## config.mk

```make
export PLATFORM = asap7
export DESIGN_NAME = uart_rx
export DESIGN_NICKNAME = d
export VERILOG_FILES = /design/src/rtl/uart_rx.sv
export SDC_FILE = /design/constraint.sdc
export NUM_CORES = 1
export LEC_CHECK = 0
export BUFFER_PORTS_ARGS = -buffer_cell BUFx2_ASAP7_75t_R
export CAP_MARGIN = 20
export CORE_MARGIN = 1
export CORE_UTILIZATION = 58
export CORNER = TC
export CTS_CLUSTER_DIAMETER = 50
export DETAILED_ROUTE_END_ITERATION = 12
export PLACE_DENSITY = 0.81
export SYNTH_ARGS = -nofsm -noshare
export SYNTH_HDL_FRONTEND = slang
export SYNTH_SLANG_ARGS = --single-unit
```

## constraint.sdc

```tcl
# times in ps, capacitances in fF
create_clock -name clk -period 390 [get_ports clk]
set_clock_uncertainty 15 [all_clocks]
set_input_delay 0 -clock clk [delete_from_list [all_inputs] [get_ports clk]]
set_output_delay 0 -clock clk [all_outputs]
set_load 10 [all_outputs]
```

## src/rtl/uart_rx.sv

```systemverilog
// UART receiver: 2-flop rxd synchronizer, start-edge detect, mid-bit sampling
// driven by an external OVERSAMPLE x baud tick, and a one-deep holding register.
module uart_rx #(
   parameter int DATA_BITS  = 8,
   parameter int OVERSAMPLE = 16
) (
   input  logic                 clk,
   input  logic                 rst_n,
   input  logic                 rxd,
   input  logic                 baud_tick,
   input  logic                 rx_read,
   output logic                 receive_start,
   output logic [DATA_BITS-1:0] rx_data,
   output logic                 rx_valid,
   output logic                 framing_error,
   output logic                 overrun,
   output logic                 rx_busy
);

   localparam int TW = $clog2(OVERSAMPLE);
   localparam int BW = $clog2(DATA_BITS + 1);
   localparam logic [TW-1:0] T_MID  = TW'(OVERSAMPLE / 2 - 1);
   localparam logic [TW-1:0] T_END  = TW'(OVERSAMPLE - 1);
   localparam logic [TW-1:0] T_ONE  = TW'(1);
   localparam logic [BW-1:0] B_LAST = BW'(DATA_BITS - 1);
   localparam logic [BW-1:0] B_ONE  = BW'(1);

   typedef enum logic [1:0] {
      IDLE  = 2'd0,
      START = 2'd1,
      DATA  = 2'd2,
      STOP  = 2'd3
   } state_e;

   state_e                 state_q, state_d;
   logic                   sync1_q, sync2_q, prev_q;
   logic [TW-1:0]          tcnt_q, tcnt_d;
   logic [BW-1:0]          bcnt_q, bcnt_d;
   logic [DATA_BITS-1:0]   shift_q, shift_d;
   logic [DATA_BITS-1:0]   data_q, data_d;
   logic                   valid_q, valid_d;
   logic                   fe_q, fe_d;
   logic                   ovr_q, ovr_d;
   logic                   start_q, start_d;
   logic                   busy_q;
   logic                   fall_s, done_ok_s, done_fe_s;

   assign fall_s = prev_q & ~sync2_q;

   // Synchronizer and edge-detect flops; idle-high reset avoids a false start
   always_ff @(posedge clk or negedge rst_n) begin
      if (!rst_n) begin
         sync1_q <= 1'b1;
         sync2_q <= 1'b1;
         prev_q  <= 1'b1;
      end else begin
         sync1_q <= rxd;
         sync2_q <= sync1_q;
         prev_q  <= sync2_q;
      end
   end

   // FSM state register
   always_ff @(posedge clk or negedge rst_n) begin
      if (!rst_n) begin
         state_q <= IDLE;
      end else begin
         state_q <= state_d;
      end
   end

   // Next-state, tick/bit counting and data shifting
   always_comb begin
      state_d   = state_q;
      tcnt_d    = tcnt_q;
      bcnt_d    = bcnt_q;
      shift_d   = shift_q;
      start_d   = 1'b0;
      done_ok_s = 1'b0;
      done_fe_s = 1'b0;
      case (state_q)
         IDLE: begin
            if (fall_s) begin
               start_d = 1'b1;
               tcnt_d  = '0;
               state_d = START;
            end else begin
               state_d = IDLE;
            end
         end
         START: begin
            if (baud_tick) begin
               if (tcnt_q == T_MID) begin
                  // a high sample at mid start bit is a glitch, not a frame
                  if (!sync2_q) begin
                     tcnt_d  = '0;
                     bcnt_d  = '0;
                     state_d = DATA;
                  end else begin
                     state_d = IDLE;
                  end
               end else begin
                  tcnt_d = tcnt_q + T_ONE;
               end
            end else begin
               tcnt_d = tcnt_q;
            end
         end
         DATA: begin
            if (baud_tick) begin
               if (tcnt_q == T_END) begin
                  shift_d = {sync2_q, shift_q[DATA_BITS-1:1]};
                  tcnt_d  = '0;
                  bcnt_d  = bcnt_q + B_ONE;
                  if (bcnt_q == B_LAST) begin
                     state_d = STOP;
                  end else begin
                     state_d = DATA;
                  end
               end else begin
                  tcnt_d = tcnt_q + T_ONE;
               end
            end else begin
               tcnt_d = tcnt_q;
            end
         end
         STOP: begin
            if (baud_tick) begin
               if (tcnt_q == T_END) begin
                  tcnt_d  = '0;
                  state_d = IDLE;
                  if (sync2_q) begin
                     done_ok_s = 1'b1;
                  end else begin
                     done_fe_s = 1'b1;
                  end
               end else begin
                  tcnt_d = tcnt_q + T_ONE;
               end
            end else begin
               tcnt_d = tcnt_q;
            end
         end
         default: begin
            state_d = IDLE;
         end
      endcase
   end

   // Holding register and flags; a completion in the same cycle as rx_read wins
   always_comb begin
      data_d  = data_q;
      valid_d = valid_q;
      fe_d    = fe_q;
      ovr_d   = ovr_q;
      if (done_ok_s) begin
         data_d  = shift_q;
         valid_d = 1'b1;
         fe_d    = rx_read ? 1'b0 : fe_q;
         ovr_d   = rx_read ? 1'b0 : (ovr_q | valid_q);
      end else if (done_fe_s) begin
         fe_d    = 1'b1;
         valid_d = rx_read ? 1'b0 : valid_q;
         ovr_d   = rx_read ? 1'b0 : ovr_q;
      end else if (rx_read) begin
         valid_d = 1'b0;
         fe_d    = 1'b0;
         ovr_d   = 1'b0;
      end else begin
         valid_d = valid_q;
      end
   end

   // Datapath registers and registered outputs
   always_ff @(posedge clk or negedge rst_n) begin
      if (!rst_n) begin
         tcnt_q  <= '0;
         bcnt_q  <= '0;
         shift_q <= '0;
         data_q  <= '0;
         valid_q <= 1'b0;
         fe_q    <= 1'b0;
         ovr_q   <= 1'b0;
         start_q <= 1'b0;
         busy_q  <= 1'b0;
      end else begin
         tcnt_q  <= tcnt_d;
         bcnt_q  <= bcnt_d;
         shift_q <= shift_d;
         data_q  <= data_d;
         valid_q <= valid_d;
         fe_q    <= fe_d;
         ovr_q   <= ovr_d;
         start_q <= start_d;
         busy_q  <= (state_d != IDLE);
      end
   end

   assign receive_start = start_q;
   assign rx_data       = data_q;
   assign rx_valid      = valid_q;
   assign framing_error = fe_q;
   assign overrun       = ovr_q;
   assign rx_busy       = busy_q;

endmodule

```

# ---- Word-level counts from Yosys, hierarchy flattened
# Cells that the tools add are included.
dict set report totals {
  reg_bits 34
  out_inout_bits 13
  input_bits 5
}
dict set report classes {
  n_mux 39
  n_eq_ne 14
  addsub 2
  bitwise_logic 3
  n_reduce_logical 8
}
# operator count
set op_table {}
lappend op_table {{2-to-1 mux 4 bit} 10}
lappend op_table {{2-to-1 mux 1 bit} 19}
lappend op_table {{2-to-1 mux 2 bit} 7}
lappend op_table {{!= test 2 bit (second input constant)} 6}
lappend op_table {{case mux 4 bit (3 select lines)} 1}
lappend op_table {{adder 4 x 1 -> 4 bit (second input constant)} 2}
lappend op_table {{equality test 4 x 3 -> 1 bit (second input constant)} 2}
lappend op_table {{case mux 2 bit (4 select lines)} 1}
lappend op_table {{case mux 4 bit (2 select lines)} 1}
lappend op_table {{AND reduction 6 bit} 1}
lappend op_table {{nonzero test 2 bit} 3}
lappend op_table {{equality test 2 bit (second input constant)} 2}
lappend op_table {{equality test 4 bit (second input constant)} 1}
lappend op_table {{AND reduction 4 bit} 1}
lappend op_table {{!= test 3 bit (second input constant)} 1}
lappend op_table {{AND reduction 3 bit} 1}
lappend op_table {{equality test 2 x 1 -> 1 bit (second input constant)} 1}
lappend op_table {{logical NOT 2 bit} 1}
lappend op_table {{!= test 2 x 1 -> 1 bit (second input constant)} 1}
lappend op_table {{OR reduction 2 bit} 1}
lappend op_table {{AND 1 bit} 1}
lappend op_table {{NOT 1 bit} 1}
lappend op_table {{bitwise OR 1 bit} 1}

# ---- Depth between registers and ports, before layout
# Gate-level depths: netlist of the first run.
dict set report depth {
  depth_word 6
  depth_mapped 7
  mapped_depth_nobuf 4
}

# ---- Least setup slack after synthesis of the first run
# Ideal clock, no wire load.
dict set report synth_path {
  path_kind {register to register}
  from {register tcnt_q[1]}
  to {register bcnt_q[3]}
  n_path_buf 2
  path_stages_with_launch 7
  required_ps 356.1
  period_less_slack_ps 289.6
  t_arrival_ps 255.7
  setup_slack_ps 100.4
  cell_sequence {DFFASRHQNx1 -> OR3x2 -> OR5x1 -> BUFx6f -> BUFx6f -> OAI21x1 -> OA21x2}
}
dict set report synth_via {
  elab_chain_cells 3
  elab_cells_between_ends 5
  cone_classes {4 x eq/ne; 1 x reduce/logical}
}
# item line
set synth_rtl {}
lappend synth_rtl {{start, declared} 37} ;# logic [TW-1:0] tcnt_q, tcnt_d;
lappend synth_rtl {{start signal, assigned} 187} ;# tcnt_q <= tcnt_d;
lappend synth_rtl {{equality test 4 bit / equality test 4 x 3 -> 1 bit (equally long branches)} {111, 93}}
lappend synth_rtl {{!= test 2 bit (no source line)} --}
lappend synth_rtl {{AND reduction 6 bit (no source line) (*)} --}
lappend synth_rtl {{end signal, assigned} 188} ;# bcnt_q <= bcnt_d;
lappend synth_rtl {{end, declared} 38} ;# logic [BW-1:0] bcnt_q, bcnt_d;
# Mark *: on every way between the ends. The rest lies on a longest branch, timed or not.
# A chain may end at the register's enable or synchronous reset.

# ---- Final worst setup path of the first run
dict set report layout_path {
  from {register tcnt_q[0]}
  to {register ovr_q (netlist: overrun)}
}
dict set report layout_via {
  elab_chain_cells 5
  elab_cells_between_ends 6
  cone_classes {1 x eq/ne; 4 x mux; 1 x reduce/logical}
}
# item line
set layout_rtl {}
lappend layout_rtl {{equality test 4 bit (*)} 129} ;# if (tcnt_q == T_END) begin
lappend layout_rtl {{2-to-1 mux 1 bit (*)} 129}
lappend layout_rtl {{2-to-1 mux 1 bit (*)} 128} ;# if (baud_tick) begin
lappend layout_rtl {{2-to-1 mux 1 bit (*)} 81} ;# case (state_q)
lappend layout_rtl {{2-to-1 mux 1 bit / nonzero test 2 bit (equally long branches)} --}
lappend layout_rtl {{end signal, assigned} 193} ;# ovr_q <= ovr_d;
lappend layout_rtl {{end, declared} 43} ;# logic ovr_q, ovr_d;
# Marks and branches as above.

==> run_results.csv, run 1 <==
group,metric,value,unit
sta,relSlewSlack,51.80,%
final_layout,area_growth,21.23,%
drt,dr.pass1.iters,2,
floorplan,pin_count,18,
drt,wl,396,um
power_and_ir_drop,peakVddDrop,0.004670,V
synthesis,synth_top_area_cell,"DFFASRHQNx1",
final_layout,multiInputGateArea,9.623,um^2
run_status,status,"complete, no violations",
synthesis,postSynthCellCount,160,
clocking,cts_tree,"done",
clocking,h-tree-depth,2,
clocking,cts_setup_buffers,0,
floorplan,rows,23,
clocking,clk_latency,51,ps
global_route,grt_pass1_wl,669,um
sta,drv_slew,0,
global_route,grt_pass1_vias,1544,
clocking,numCtsBuffers,5,
drt,drt-initial-drc-count,53,
drt,wl_per_cell,1.461,um
sta,rsz0062_at_grt,"false",
power_and_ir_drop,leakagePower,21.01,nW
place,post-dp-hpwl,288.2,um
place,globalplace.congestion,0.4868,
clocking,holdBufCountCts,14,
synthesis,synth.distinct_cells,27,
clocking,post_cts_resized,0,
synthesis,synth.avg_cell_area,0.1528,um^2
place,io_buffers,17,
clocking,clock-sinks,34,
synthesis,ys.flop_type,"DFFASRHQNx1",
critical_path,worst-path-max-fanout,10,
critical_path,crit_type,"reg2reg",
sta,fin_crit,329.9,ps
synthesis,yosys_warnings,1,
synthesis,synth-seq-cells,34,
synthesis,netlist_area,24.45,um^2
critical_path,cp_data_required_time,410,ps
run,maxCapViolCount,0,
min_path,hold_path_class,"in2reg",
final_layout,seq_area,12.89,um^2
drt,vias_per_cell,6.044,
synthesis,ys_top_cells_by_count,"DFFASRHQNx1, INVx1, AND2x2",
synthesis,yosys-top-cells-area,"DFFASRHQNx1, AOI21x1, AND2x2",
sta,worst_pin_slew,154.2,ps
clocking,cts_buffer_depth,2,
final_layout,fin_nets,230,
critical_path,r2r_cells,5,
floorplan,die_area,72.11,um^2
sta,setup_viol,0,
final_layout,diodes,0,
global_route,grt_overflow,0,
global_route,gr-usage-all-layers,7.463,%
global_route,grt_max_degree,35,
drt,dr_total_vias,1638,
critical_path,start_kind,"flip-flop",
sta,finalHoldViolCount,0,
critical_path,endpoint_kind,"flip-flop",
power_and_ir_drop,cellPowerDensity,10850,mW/mm^2
synthesis,synthArstFlopShare,100.0,%
sta,setup-tns-final,0,ps
sta,fmax,3031,MHz
drt,drc,0,
critical_path,r2r_slack,60,ps
floorplan,die_h,8.492,um
final_layout,fillers,207,
critical_path,critPathArrivalTime,350,ps
floorplan,dieWidth,8.492,um
sta,finalCritPeriodShare,84.59,%
clocking,cts-root-buf,"BUFx2",
min_path,min_path_cells,4,
synthesis,synth.top_cell.area_share,52.71,%
floorplan,start_util,61.27,%
final_layout,layout-drive-gt1-share,30.67,%
sta,hold_ws,0.7706,ps
synthesis,synth.yosys.seq_area_share,52.71,%
drt,drtAntennaViolNets,0,
clocking,path_clk_slew,29,ps
floorplan,core,39.91,um^2
synthesis,synth_most_common_cell,"DFFASRHQNx1",
==> per-layer routing <==
layer / wire [um] / GRT usage, %
M7: 0 / 0
M6: 0 / 0
M5: 14 / 3.063
M4: 40 / 2.501
M3: 199 / 15.15
M2: 142 / 15.96
==> final cells by class <==
class / instances / area share (%)
sequential: 34 / 43.48
multi-input combinational: 92 / 32.46
timing repair buffer: 33 / 8.214
tie: 34 / 5.017
tap: 46 / 4.525
inverter: 25 / 3.689
clock buffer: 7 / 2.607
==> where the power goes <==
part / internal, mW / total (mW) / switching (mW)
registers: 0.119 / 0.148 / 0.0291
logic: 0.0450 / 0.106 / 0.0612
clock network: 0.0345 / 0.0673 / 0.0329
==> registers in the layout, indices dropped and copies added, names as in the netlist, 2 cells and up <==
name	count
tcnt_q	4
state_q	2
shift_q	8
bcnt_q	4
rx_data	8
==> final timing paths <==
path / start / endpoint
max: tcnt_q[0]$_DFFE_PN0P_ / overrun$_DFFE_PN0P_
min: baud_tick / state_q[1]$_DFF_PN0_
max reg2reg: tcnt_q[0]$_DFFE_PN0P_ / overrun$_DFFE_PN0P_
min reg2reg: sync1_q$_DFF_PN1_ / sync2_q$_DFF_PN1_
max in group asynchronous: rst_n / sync1_q$_DFF_PN1_
min in group asynchronous: rst_n / overrun$_DFFE_PN0P_
==> logic make-up (layout without fill, tap and decap cells) <==
kind of cell | after synthesis | after routing | share of synthesized area, %
buf+inv | 33 | 65 | 7.752
simple gates | 48 | 48 | 18.43
flops | 34 | 34 | 52.71
other cells | 1 | 34 | 0.1789
compound gates | 44 | 44 | 20.93
==> through the flow <==
stage                     worst slack, ps  util [%]  power (mW)  cell area (um^2)  cells
after floorplan                     100.4         -      0.2424             25.89    193
after global placement              72.20     69.78      0.2514             27.85    250
after detailed placement            66.25     69.78      0.2543             27.85    250
after CTS                           61.92     74.28      0.3215             29.64    271
after global routing                52.75     74.28      0.3306             29.64    271
final                               60.12     74.28      0.3217             29.64    271
==> worst max-delay path: stages, from the launching register on <==
cell and delay [ps]:
DFFASRHQNx1 87, OR3x2 57, OR5x1 82, OR3x1 42, OAI21x1 9, BUFx2 21
==> cell usage in the layout (no fill, tap or decap), types with 2 or more instances in the layout <==
| master | Yosys | final |
|---|---|---|
| AOI21x1 | 17 | 17 |
| NAND2x1 | 3 | 3 |
| AOI211x1 | 2 | 2 |
| INVx1 | 25 | 25 |
| OR4x2 | 2 | 2 |
| OR5x1 | 4 | 4 |
| OA21x2 | 5 | 5 |
| BUFx10 | 0 | 2 |
| OAI21x1 | 6 | 6 |
| AND3x1 | 7 | 7 |
| BUFx2 | 5 | 36 |
| AO21x1 | 5 | 5 |
| AO32x1 | 4 | 4 |
| NOR2x1 | 3 | 3 |
| AO22x1 | 2 | 2 |
| BUFx3 | 0 | 2 |
| TIEHIx1 | 1 | 34 |
| AND2x2 | 18 | 18 |
| DFFASRHQNx1 | 34 | 34 |
| OR3x1 | 5 | 5 |
| OR2x2 | 2 | 2 |
Note: power is estimated with default switching activity, not from simulation.
==> run 2, diff against run 1 <==
Settings changed: ABC_AREA from default to 1, CORE_UTILIZATION 58 to 59, PLACE_DENSITY 0.81 to 0.82.
Clock period 390 ps to 335 ps, I/O delays scaled along.
==> run_results.csv, run 2 <==
group,metric,value,unit
final_layout,layout-drive-gt1-share,29.58,%
global_route,gr-usage-all-layers,6.570,%
sta,finalCritPeriodShare,86.56,%
power_and_ir_drop,leakagePower,22.53,nW
floorplan,core,43.04,um^2
synthesis,synth-seq-cells,34,
global_route,grt_pass1_vias,1516,
sta,setup_viol,0,
drt,drc,0,
synthesis,synth.avg_cell_area,0.1540,um^2
drt,drt-initial-drc-count,18,
clocking,cts_tree,"done",
place,post-dp-hpwl,276.7,um
final_layout,seq_area,12.89,um^2
global_route,grt_overflow,0,
min_path,hold_path_class,"in2async",
power_and_ir_drop,cellPowerDensity,11500,mW/mm^2
synthesis,postSynthCellCount,172,
synthesis,synth.distinct_cells,30,
synthesis,synthArstFlopShare,100.0,%
floorplan,pin_count,18,
synthesis,ys_top_cells_by_count,"DFFASRHQNx1, INVx1, NAND2x1, OAI21x1, NOR2x1",
clocking,post_cts_resized,0,
critical_path,critPathArrivalTime,310,ps
synthesis,synth_top_area_cell,"DFFASRHQNx1",
clocking,numCtsBuffers,5,
synthesis,yosys_warnings,1,
run,maxCapViolCount,0,
drt,vias_per_cell,5.444,
synthesis,synth_most_common_cell,"DFFASRHQNx1",
sta,worst_pin_slew,149.2,ps
drt,wl,364,um
final_layout,fin_area,31.84,um^2
drt,drtAntennaViolNets,0,
critical_path,endpoint_kind,"flip-flop",
critical_path,cp_data_required_time,355,ps
sta,finalHoldViolCount,0,
final_layout,final_cell_mix,"BUFx2, DFFASRHQNx1, TIEHIx1",
final_layout,area_growth,20.20,%
synthesis,yosys-top-cells-area,"DFFASRHQNx1, OAI21x1, NAND2x1",
final_layout,fin_nets,245,
sta,relSlewSlack,53.39,%
final_layout,fillers,221,
place,io_buffers,17,
final_layout,multiInputGateArea,11.10,um^2
critical_path,crit_type,"reg2reg",
floorplan,start_util,61.55,%
drt,wl_per_cell,1.264,um
floorplan,rows,24,
final_layout,final_common_cell,"BUFx2",
sta,fmax,3449,MHz
critical_path,worst-path-max-fanout,12,
clocking,cts-root-buf,"BUFx2",
run_status,status,"complete, no violations",
sta,setup-tns-final,0,ps
floorplan,die_h,8.700,um
final_layout,diodes,0,
clocking,clock-sinks,34,
sta,fin_crit,290.0,ps
sta,hold_ws,0.1887,ps
power_and_ir_drop,peakVddDrop,0.002782,V
drt,dr.pass1.iters,2,
power_and_ir_drop,p_total,366.3,uW
synthesis,ys.flop_type,"DFFASRHQNx1",
critical_path,start_kind,"flip-flop",
synthesis,synth.top_cell.area_share,48.65,%
global_route,grt_max_degree,35,
drt,dr_total_vias,1568,
clocking,path_clk_slew,30,ps
place,globalplace.congestion,0.5229,
clocking,h-tree-depth,2,
floorplan,dieWidth,8.700,um
place,placed_area,30.05,um^2
synthesis,synth.yosys.seq_area_share,48.65,%
clocking,clk_latency,51,ps
synthesis,netlist_area,26.49,um^2
global_route,grt_pass1_wl,648,um
floorplan,die_area,75.69,um^2
sta,rsz0062_at_grt,"false",
sta,drv_slew,0,
clocking,cts_buffer_depth,2,
## run 2: report_power, final
part | internal, mW | switching (mW) | leakage [nW]
clock | 0.0401 | 0.0386 | 0.955
combinational | 0.0508 | 0.0906 | 15.8
sequential | 0.115 | 0.0314 | 5.73
total | 0.206 | 0.161 | 22.5
## run 2: per-layer routing
layer | up-vias | global-route usage, % | wire length [um]
M1 | 625 | - | -
M2 | 870 | 14.44 | 138
M3 | 54 | 12.89 | 194
M4 | 19 | 2.485 | 21
M5 | 0 | 2.376 | 10
M6 | 0 | 0 | 0
M7 | - | 0 | 0
## run 2: stage by stage
step,util (%),instances,worst slack [ps]
6_report,73.98,288,45.04
2_1_floorplan,-,205,69.53
3_3_place_gp,69.82,267,59.09
3_5_place_dp,69.82,267,50.85
4_1_cts,73.81,287,44.87
5_1_grt,73.98,288,38.19
## run 2: final cells by class
type	instances	area share (%)
flip-flops and latches	34	40.48
multi-input cells	97	34.84
repair buffers	31	7.097
inverters	37	6.090
tie cells	34	4.670
well taps	48	4.396
clock buffers	7	2.427
## run 2: logic make-up (layout without fill, tap and decap cells)
| group | Yosys count | count (layout) | synth area share, % |
|---|---|---|---|
| AO/OA/AOI/OAI | 40 | 40 | 16.95 |
| XOR/XNOR | 1 | 1 | 0.6054 |
| buffers and inverters | 40 | 75 | 9.301 |
| flip-flops | 34 | 34 | 48.65 |
| other | 1 | 34 | 0.1651 |
| AND/OR/NAND/NOR | 56 | 56 | 24.33 |
## run 2: final timing paths
path                                 startpoint                     end  slack, ps  cells after the start
max                        state_q[0]$_DFF_PN0_  shift_q[7]$_DFFE_PN0P_         45                      6
min                                       rst_n   tcnt_q[1]$_DFFE_PN0P_        0.2                      4
max reg2reg                state_q[0]$_DFF_PN0_  shift_q[7]$_DFFE_PN0P_         45                      6
min reg2reg                   sync1_q$_DFF_PN1_       sync2_q$_DFF_PN1_         32                      1
max in group asynchronous                 rst_n        prev_q$_DFF_PN1_        230                      4
min in group clk                      baud_tick    state_q[0]$_DFF_PN0_          3                      7
## run 2: worst max-delay path, cell delays in order (launching register included)
cell and delay [ps]:
DFFASRHQNx1 91, INVx2 21, NOR2x2 20, NAND3x2 46, INVx2 41, NOR2x1 18
AO21x1 18
## run 2: timing repair
action | 4_1_cts | 5_1_grt
setup buffers | 0 | 0
hold endpoints to repair | 47 | 1
hold buffers | 13 | 1
==> run 3, diff against run 2 <==
--- a/config.mk
+++ b/config.mk
@@ -15,4 +15,5 @@
 export DETAILED_ROUTE_END_ITERATION = 12
 export PLACE_DENSITY = 0.82
+export RECOVER_POWER = 100
 export SYNTH_ARGS = -nofsm -noshare
 export SYNTH_HDL_FRONTEND = slang
==> constraint.sdc (replaced) <==
# times in ps, capacitances in fF
create_clock -name clk -period 335 [get_ports clk]
set_clock_uncertainty 15 [all_clocks]
set_input_delay 67 -clock clk [delete_from_list [all_inputs] [get_ports clk]]
set_output_delay 67 -clock clk [all_outputs]
set_load 10 [all_outputs]
==> run_results.csv, run 3 (synthesis results as in run 2) <==
group,metric,value,unit
place,post-dp-hpwl,282.5,um
place,io_buffers,17,
final_layout,layout-drive-gt1-share,22.81,%
sta,setup-tns-final,0,ps
final_layout,diodes,0,
floorplan,core,43.04,um^2
sta,finalHoldViolCount,0,
drt,vias_per_cell,5.460,
clocking,numCtsBuffers,5,
drt,m3_length,186,um
critical_path,cp_data_required_time,351,ps
sta,fin_crit,301.0,ps
clocking,h-tree-depth,2,
final_layout,final_cell_mix,"DFFASRHQNx1, TIEHIx1, INVx1",
critical_path,crit_type,"reg2reg",
drt,drt-initial-drc-count,13,
sta,relSlewSlack,53.06,%
drt,wl_per_cell,1.286,um
critical_path,endpoint,"rx_data[7]$_DFFE_PN0P_",
critical_path,path_depth,6,
global_route,grt_pass1_wl,636,um
floorplan,rows,24,
clocking,path_clk_slew,31,ps
clocking,post_cts_resized,0,
clocking,cts-root-buf,"BUFx2",
global_route,grt_max_degree,35,
sta,worst_pin_slew,150.2,ps
clocking,clk_latency,51,ps
floorplan,pin_count,18,
run_status,status,"complete, no violations",
floorplan,dieWidth,8.700,um
critical_path,endpoint_kind,"flip-flop",
place,globalplace.congestion,0.4954,
drt,m4_wirelength,23,um
run,maxCapViolCount,0,
sta,rsz0062_at_grt,"false",
critical_path,worstPathCellList,"INVx1 -> NAND3x2 -> NOR2x2 -> NAND3x2 -> NAND2x1 -> OAI21x1",
critical_path,r2r_slack,34,ps
clocking,clock-sinks,34,
sta,setup_viol,0,
critical_path,r2r_cells,6,
final_layout,fin_cells,276,
drt,drc,0,
drt,drt-m2-wl,130,um
clocking,cts_buffer_depth,2,
drt,wl,355,um
critical_path,cp-startpoint,"tcnt_q[0]$_DFFE_PN0P_",
critical_path,critPathArrivalTime,317,ps
power_and_ir_drop,leakagePower,21.08,nW
sta,fmax,3322,MHz
final_layout,fin_nets,232,
final_layout,area_growth,15.46,%
floorplan,die_h,8.700,um
global_route,gr-usage-all-layers,6.467,%
sta,drv_slew,0,
critical_path,slowest_stage,"DFFASRHQNx1",
critical_path,start_kind,"flip-flop",
critical_path,crit-reg2reg-launch,"tcnt_q[0]$_DFFE_PN0P_",
power_and_ir_drop,cellPowerDensity,11700,mW/mm^2
min_path,holdCritStartpoint,"rx_read",
drt,dr_total_vias,1507,
drt,dr.pass1.iters,3,
sta,finalWorstSetupSlack,33.95,ps
critical_path,cpMostUsedCell,"NAND3x2",
global_route,grt_pass1_vias,1467,
place,place_ws,50.10,ps
drt,drtAntennaViolNets,0,
critical_path,worstPathBufferInverterCount,1,
power_and_ir_drop,peakVddDrop,0.002627,V
global_route,grt_overflow,0,
floorplan,start_util,61.55,%
floorplan,die_area,75.69,um^2
place,place_inst,267,
critical_path,worst-path-max-fanout,18,
critical_path,reg2reg_to,"rx_data[7]$_DFFE_PN0P_",
min_path,hold_path_class,"in2reg",
critical_path,crit_family,"simple AND/OR/NAND/NOR gates",
sta,finalCritPeriodShare,89.87,%
critical_path,cp_slowest_stage_delay,83,ps
clocking,cts_tree,"done",
[run 3: changes by cell type in the layout (fill, tap and decap cells not counted), moves of 2 or more]
cell / change
NOR2x1: +2
BUFx2: -12
NOR2x2: -2
INVx4: -2
INVx2: -2
INVx1: +4
[run 3: layout make-up]
class                      instances  area [um^2]
multi-input combinational         97        10.86
fill                             228        12.45
inverter                          37        1.823
sequential                        34        12.89
tap                               48        1.400
tie                               34        1.487
timing repair buffer              18        1.312
clock buffer                       8       0.8165
[run 3: how the worst min path moves through the flow]
stage,slack (ps),endpoint,cells after the start
CTS,6,overrun$_DFFE_PN0P_,2
floorplan,25,prev_q$_DFF_PN1_,0
global placement,33,sync2_q$_DFF_PN1_,1
global route,2,overrun$_DFFE_PN0P_,2
finish,7,overrun$_DFFE_PN0P_,2
detailed placement,34,sync2_q$_DFF_PN1_,1
[run 3: routing by layer]
layer | up-vias | share of wire (%) | GRT usage [%]
M1 | 600 | - | -
M2 | 823 | 37 | 14.02
M3 | 66 | 52 | 12.77
M4 | 18 | 6.5 | 2.053
M5 | 0 | 3.9 | 2.885
M6 | 0 | 0 | 0
M7 | - | 0 | 0
[run 3: power breakdown]
group / internal, mW / leakage, nW / switching (mW)
Clock: 0.0405 / 0.955 / 0.0385
Sequential: 0.115 / 5.73 / 0.0287
Combinational: 0.0477 / 14.4 / 0.0880
Total: 0.203 / 21.1 / 0.155
[run 3: what timing repair did]
action | CTS | global route
hold buffers | 1 | 0
endpoints found under the hold margin | 1 | 0
setup buffers | 0 | 0
[run 3: metrics by stage]
step | instance area [um^2] | util (%) | total power [mW] | hold WS [ps]
global placement | 30.05 | 69.82 | 0.2844 | 32.80
floorplan | 27.94 | - | 0.2703 | 25.33
CTS | 30.94 | 71.88 | 0.3643 | 6.290
global route | 30.59 | 71.07 | 0.3707 | 2.311
finish | 30.59 | 71.07 | 0.3579 | 7.293
detailed placement | 30.05 | 69.82 | 0.2871 | 33.76
